`src/rtl/mc_control_unit.sv`:
```
// rtl/mc_control_unit.sv - multicycle RV32 control FSM with variable-latency memory handshake
module mc_control_unit #(
    parameter int unsigned WAIT_LIMIT = 0
) (
    input  logic       clk,
    input  logic       areset,
    input  logic [6:0] opcode,
    input  logic [2:0] funct3,
    input  logic       funct7,
    input  logic       zeroFlag,
    input  logic       signFlag,
    input  logic       mem_ready,
    output logic       mem_req,
    output logic       AdrSrc,
    output logic       IRWrite,
    output logic       PCWrite,
    output logic       RegWrite,
    output logic       MemWrite,
    output logic [1:0] ResultSrc,
    output logic [1:0] ALUSrcA,
    output logic [1:0] ALUSrcB,
    output logic [1:0] ImmSrc,
    output logic [2:0] ALUControl,
    output logic       halted,
    output logic [1:0] halt_cause,
    output logic [3:0] state
);

    localparam logic [3:0] S_FETCH    = 4'd0;
    localparam logic [3:0] S_DECODE   = 4'd1;
    localparam logic [3:0] S_MEMADR   = 4'd2;
    localparam logic [3:0] S_MEMREAD  = 4'd3;
    localparam logic [3:0] S_MEMWB    = 4'd4;
    localparam logic [3:0] S_MEMWRITE = 4'd5;
    localparam logic [3:0] S_EXECR    = 4'd6;
    localparam logic [3:0] S_EXECI    = 4'd7;
    localparam logic [3:0] S_ALUWB    = 4'd8;
    localparam logic [3:0] S_BRANCH   = 4'd9;
    localparam logic [3:0] S_JAL      = 4'd10;
    localparam logic [3:0] S_HALT     = 4'd11;

    localparam logic [6:0] OP_LOAD  = 7'b0000011;
    localparam logic [6:0] OP_STORE = 7'b0100011;
    localparam logic [6:0] OP_R     = 7'b0110011;
    localparam logic [6:0] OP_I     = 7'b0010011;
    localparam logic [6:0] OP_BR    = 7'b1100011;
    localparam logic [6:0] OP_JAL   = 7'b1101111;

    localparam logic [7:0] LIMIT_M1 = 8'(WAIT_LIMIT - 1);

    logic [3:0] state_q, state_d;
    logic [7:0] wait_q, wait_d;
    logic [1:0] cause_q, cause_d;

    logic       req_raw, ir_raw, pc_raw, rw_raw, mw_raw;
    logic       legal;
    logic [3:0] dec_next;
    logic       wait_hit;

    function automatic logic [2:0] alu_op(input logic [2:0] f3, input logic sub);
        case (f3)
            3'b000:  alu_op = sub ? 3'b001 : 3'b000;
            3'b010:  alu_op = 3'b101;
            3'b100:  alu_op = 3'b100;
            3'b110:  alu_op = 3'b011;
            3'b111:  alu_op = 3'b010;
            default: alu_op = 3'b000;
        endcase
    endfunction

    always_comb begin
        legal    = 1'b0;
        dec_next = S_HALT;
        case (opcode)
            OP_LOAD, OP_STORE: begin
                legal    = (funct3 == 3'b010);
                dec_next = S_MEMADR;
            end
            OP_R, OP_I: begin
                legal    = (funct3 == 3'b000) || (funct3 == 3'b010) || (funct3 == 3'b100) ||
                           (funct3 == 3'b110) || (funct3 == 3'b111);
                dec_next = (opcode == OP_R) ? S_EXECR : S_EXECI;
            end
            OP_BR: begin
                legal    = (funct3 == 3'b000) || (funct3 == 3'b001) || (funct3 == 3'b100);
                dec_next = S_BRANCH;
            end
            OP_JAL: begin
                legal    = 1'b1;
                dec_next = S_JAL;
            end
            default: begin
                legal    = 1'b0;
                dec_next = S_HALT;
            end
        endcase
    end

    always_comb begin
        case (opcode)
            OP_STORE: ImmSrc = 2'b01;
            OP_BR:    ImmSrc = 2'b10;
            OP_JAL:   ImmSrc = 2'b11;
            default:  ImmSrc = 2'b00;
        endcase
    end

    assign req_raw  = (state_q == S_FETCH) || (state_q == S_MEMREAD) || (state_q == S_MEMWRITE);
    // Timeout fires on the cycle that would complete the WAIT_LIMIT-th stalled cycle.
    assign wait_hit = (WAIT_LIMIT != 0) && req_raw && !mem_ready && (wait_q == LIMIT_M1);

    always_comb begin
        state_d    = state_q;
        cause_d    = cause_q;
        ir_raw     = 1'b0;
        pc_raw     = 1'b0;
        rw_raw     = 1'b0;
        mw_raw     = 1'b0;
        AdrSrc     = 1'b0;
        ResultSrc  = 2'b00;
        ALUSrcA    = 2'b00;
        ALUSrcB    = 2'b00;
        ALUControl = 3'b000;
        case (state_q)
            S_FETCH: begin
                ALUSrcB   = 2'b10;
                ResultSrc = 2'b10;
                ir_raw    = mem_ready;
                pc_raw    = mem_ready;
                if (mem_ready) state_d = S_DECODE;
            end
            S_DECODE: begin
                ALUSrcA = 2'b01;
                ALUSrcB = 2'b01;
                if (legal) begin
                    state_d = dec_next;
                end else begin
                    state_d = S_HALT;
                    cause_d = 2'b01;
                end
            end
            S_MEMADR: begin
                ALUSrcA = 2'b10;
                ALUSrcB = 2'b01;
                state_d = opcode[5] ? S_MEMWRITE : S_MEMREAD;
            end
            S_MEMREAD: begin
                AdrSrc = 1'b1;
                if (mem_ready) state_d = S_MEMWB;
            end
            S_MEMWB: begin
                ResultSrc = 2'b01;
                rw_raw    = 1'b1;
                state_d   = S_FETCH;
            end
            S_MEMWRITE: begin
                AdrSrc = 1'b1;
                mw_raw = mem_ready;
                if (mem_ready) state_d = S_FETCH;
            end
            S_EXECR, S_EXECI: begin
                ALUSrcA    = 2'b10;
                ALUSrcB    = (state_q == S_EXECI) ? 2'b01 : 2'b00;
                ALUControl = alu_op(funct3, (state_q == S_EXECR) && funct7);
                state_d    = S_ALUWB;
            end
            S_ALUWB: begin
                rw_raw  = 1'b1;
                state_d = S_FETCH;
            end
            S_BRANCH: begin
                ALUSrcA    = 2'b10;
                ALUControl = 3'b001;
                pc_raw     = ((funct3 == 3'b000) && zeroFlag) ||
                             ((funct3 == 3'b001) && !zeroFlag) ||
                             ((funct3 == 3'b100) && signFlag);
                state_d    = S_FETCH;
            end
            S_JAL: begin
                ALUSrcA = 2'b01;
                ALUSrcB = 2'b10;
                pc_raw  = 1'b1;
                state_d = S_ALUWB;
            end
            default: state_d = S_HALT;
        endcase
        if (wait_hit) begin
            state_d = S_HALT;
            cause_d = 2'b10;
            ir_raw  = 1'b0;
            pc_raw  = 1'b0;
            mw_raw  = 1'b0;
        end
    end

    always_comb begin
        wait_d = 8'd0;
        if (req_raw && !mem_ready) wait_d = (wait_q == 8'hFF) ? wait_q : wait_q + 8'd1;
    end

    always_ff @(posedge clk or negedge areset) begin
        if (!areset) begin
            state_q <= S_FETCH;
            wait_q  <= 8'd0;
            cause_q <= 2'b00;
        end else begin
            state_q <= state_d;
            wait_q  <= wait_d;
            cause_q <= cause_d;
        end
    end

    // Strobes are gated by the reset pin so an asserted reset kills any access at once.
    assign mem_req    = req_raw & areset;
    assign IRWrite    = ir_raw & areset;
    assign PCWrite    = pc_raw & areset;
    assign RegWrite   = rw_raw & areset;
    assign MemWrite   = mw_raw & areset;
    assign halted     = (state_q == S_HALT);
    assign halt_cause = cause_q;
    assign state      = state_q;

endmodule

```
`config.mk`:
```
export PLATFORM = ihp-sg13g2
export DESIGN_NAME = mc_control_unit
export DESIGN_NICKNAME = d
export VERILOG_FILES = /design/src/rtl/mc_control_unit.sv
export SDC_FILE = /design/constraint.sdc
export NUM_CORES = 1
export LEC_CHECK = 0
export ABC_CLOCK_PERIOD_IN_PS = 1940
export BUFFER_PORTS_ARGS = -buffer_cell sg13g2_buf_4
export CELL_PAD_IN_SITES_DETAIL_PLACEMENT = 1
export CELL_PAD_IN_SITES_GLOBAL_PLACEMENT = 1
export CORE_MARGIN = 30
export CORE_UTILIZATION = 25
export DETAILED_ROUTE_END_ITERATION = 7
export PLACE_DENSITY_LB_ADDON = 0.1
export REMOVE_ABC_BUFFERS = 1
export SLEW_MARGIN = 20
export SYNTH_ARGS = -nofsm -noshare
export SYNTH_HDL_FRONTEND = slang
export SYNTH_SLANG_ARGS = --single-unit
```
`constraint.sdc`:
```
create_clock -name clk -period 1.94 [get_ports clk]
set_input_delay 0.097 -clock clk [delete_from_list [all_inputs] [get_ports clk]]
set_output_delay 0.097 -clock clk [all_outputs]
set_load 0.02 [all_outputs]
```
==> impl_metrics.csv <==
group,metric,value,unit
clocking,htreeDepth,1,
sta,setup_viol,0,
worst_setup_path,crit_type,"register to primary output",
floorplan,die_h,133.3,µm
pwr,pwr_density_cell,560.2,mW/mm²
sta,tns,0,ns
synth,netlist_instances,112,
grt,overflow,0,
floorplan,pin_count,40,
synth,synthMuxAreaShare,0.01351,
place,dp.final_hpwl,3917,µm
final_layout,mostFrequentLayoutCells,"buf_4, inv_1, nand2_1, o21ai_1",
synth,synthesis.area,0.001343,mm²
run,maxCapViolations,0,
sta,min_period_over_period,0.7114,
floorplan,rows,19,
final_layout,antenna_cells,0,
route,wl_per_cell,28.26,µm
pwr,power,1.057,mW
synth,yosys_register_bits,5,
route,ant_nets,0,
place,place_ws,0.6774,ns
sta,drv_fanout,0,
worst_setup_path,crit_chain,"buf_1 > nand2b_1 > nor2_1 > a21oi_1 > nor4_1 > or2_1 > buf_4",
place,gp_congestion,0.4998,
worst_setup_path,r2r-start,"state[1]",
clocking,cts_tree,"done",
worst_setup_path,critical_path_peak_fanout,8,
synth,synth_compound_area_frac,0.1662,
pwr,ir_worst_vdd,1.524,mV
final_layout,drive_gt1_frac,0.3077,
sta,rsz0062_at_grt,"no",
sta,slew_headroom,0.9176,
floorplan,coreArea,0.005240,mm²
synth,synth_area_per_cell,11.99,µm²
sta,whs,0.1665,ns
clocking,post-cts-setup-buffers,0,
final_layout,final_common_cell,"buf_4",
sta,final_hold_viol_count,0,
worst_setup_path,endpoint_kind,"primary output",
clocking,clkSinkCount,5,
worst_setup_path,required,1.84,ns
grt,grt_pass1_vias,941,
floorplan,die_width,133.3,µm
place,port_buffers,38,
floorplan,tapCellCount,0,
worst_setup_path,arrival,1.28,ns
synth,ys_types,34,
worst_setup_path,cp-start-kind,"register",
sta,fmax,0.7245,GHz
route,first_pass_iters,4,
grt,grt_usage,0.03415,
route,drcViolationCount,0,
sta,tightest_slew,0.2065,ns
sta,drv_slew,0,
sta,fin_worst_skew,0.0004873,ns
sta,post-route-min-period,1.380,ns
route,wirelength,4408,µm
hold_path,hold_path_class,"input pin to register",
clocking,clk_pin_slew,0.03,ns
synth,ys.flop_type,"dfrbpq_1",
grt,grt_max_degree,9,
worst_setup_path,cpMaxStageDelayCell,"dfrbpq_1",
worst_setup_path,startpoint,"state[0]",
worst_setup_path,critical-path-max-stage-delay,0.26,ns
grt,grt_pass1_wl,6660,µm
clocking,cts_buffers,3,
floorplan,die_area,0.01776,mm²
grt,antenna_found_initial,0,
clocking,cts_max_path_buffers,2,
clocking,cts_resized,0,
status,status,"finished, final reports clean",
route,vias,882,
hold_path,worstHoldStart,"mem_ready",
synth,synth_xor_area_frac,0.04324,
clocking,root_buffer,"buf_4",
clocking,clk_latency,0.16,ns
synth,yosysWarningCount,1,
final_layout,area_growth,40.54,%
route,first_iter_violations,22,
route,viasPerCell,5.654,
pwr,power_leakage,205.7,nW
synth,ys_seq_area_frac,0.1824,
synth,synth-simple-area-share,0.4622,
floorplan,initial_utilization,0.2562,
synth,synth_comb_area_leader,"simple AND/OR/NAND/NOR gates",
sta,layout_setup_ws,0.5598,ns
clocking,cts_hold_buf,0,
final_layout,layout.nets,173,
==> cell type report <==
| type | instances | area [µm²] |
|---|---|---|
| fillers | 410 | 3353 |
| multi-input cells | 90 | 919.9 |
| repair buffers | 47 | 616.9 |
| flip-flops and latches | 5 | 244.9 |
| inverters | 9 | 48.99 |
| clock buffers | 3 | 43.55 |
| tie cells | 1 | 7.258 |
| clock inverters | 1 | 5.443 |
==> cell families (layout without fill, tap and decap cells) <==
kind of cell              count (synthesis)  after routing
other                                     1              1
muxes                                     1              1
and+or+nand+nor                          62             62
xor gates and xnor gates                  4              4
DFF                                       5              5
buffers and inverters                    16             60
AOI/OAI and AO/OA                        23             23
==> registers in the layout, summed over array words and instances, names as in the netlist <==
signal      cells
state           4
halt_cause      1
==> final timing paths <==
kind / cells after the start / end / slack [ns]
worst max-delay path: 7 / PCWrite / 0.56
worst min-delay path: 3 / state[0] / 0.17
worst max register to register: 7 / state[0] / 0.67
worst min register to register: 1 / halt_cause[0] / 0.29
max in group asynchronous: 2 / state[3] / 1.60
min in group asynchronous: 2 / state[2] / 0.32
==> worst max-delay path, delay by kind of cell, from the launching register on <==
| family | cells | cell delay (ns) |
|---|---|---|
| compound gates | 1 | 0.08 |
| buf+inv | 2 | 0.30 |
| flops | 1 | 0.26 |
| simple gates | 4 | 0.49 |
==> power by group <==
| group | switching, mW | internal, mW |
|---|---|---|
| sequential | 0.0270 | 0.195 |
| combinational | 0.414 | 0.337 |
| clock | 0.0269 | 0.0578 |
| total | 0.468 | 0.589 |
==> through the flow <==
step | std cells | area, µm² | utilization
after floorplan | 105 | 1221 | -
after global placement | 152 | 1838 | 0.3508
after detailed placement | 152 | 1838 | 0.3508
after CTS | 156 | 1887 | 0.3601
after global routing | 156 | 1887 | 0.3601
final | 156 | 1887 | 0.3601
==> synthesized netlist by cell type (2+ instances only) <==
library cell,count,area share
buf_1,2,0.011
nor3_1,7,0.047
nand2_1,10,0.054
nor2_1,5,0.027
or3_1,2,0.019
a21o_1,2,0.019
nand2b_1,3,0.020
nor3_2,3,0.036
nand3_1,3,0.020
xnor2_1,3,0.032
or4_1,2,0.022
nor2b_1,6,0.041
and3_1,2,0.019
o21ai_1,10,0.068
nand3b_1,4,0.038
and2_1,3,0.020
buf_4,2,0.022
dfrbpq_1,5,0.18
inv_1,9,0.036
or2_1,3,0.020
nor4_1,4,0.032
nor2b_2,2,0.019
a21oi_1,9,0.061
==> layer usage <==
layer	part of all wire	vias up	routed length [µm]	GRT usage
Metal1	-	478	-	-
Metal4	0.00023	0	1	0
Metal2	0.57	402	2529	0.08869
Metal5	0	-	0	0
Metal3	0.43	2	1877	0.05194
Note: power is estimated with default switching activity, not from simulation.
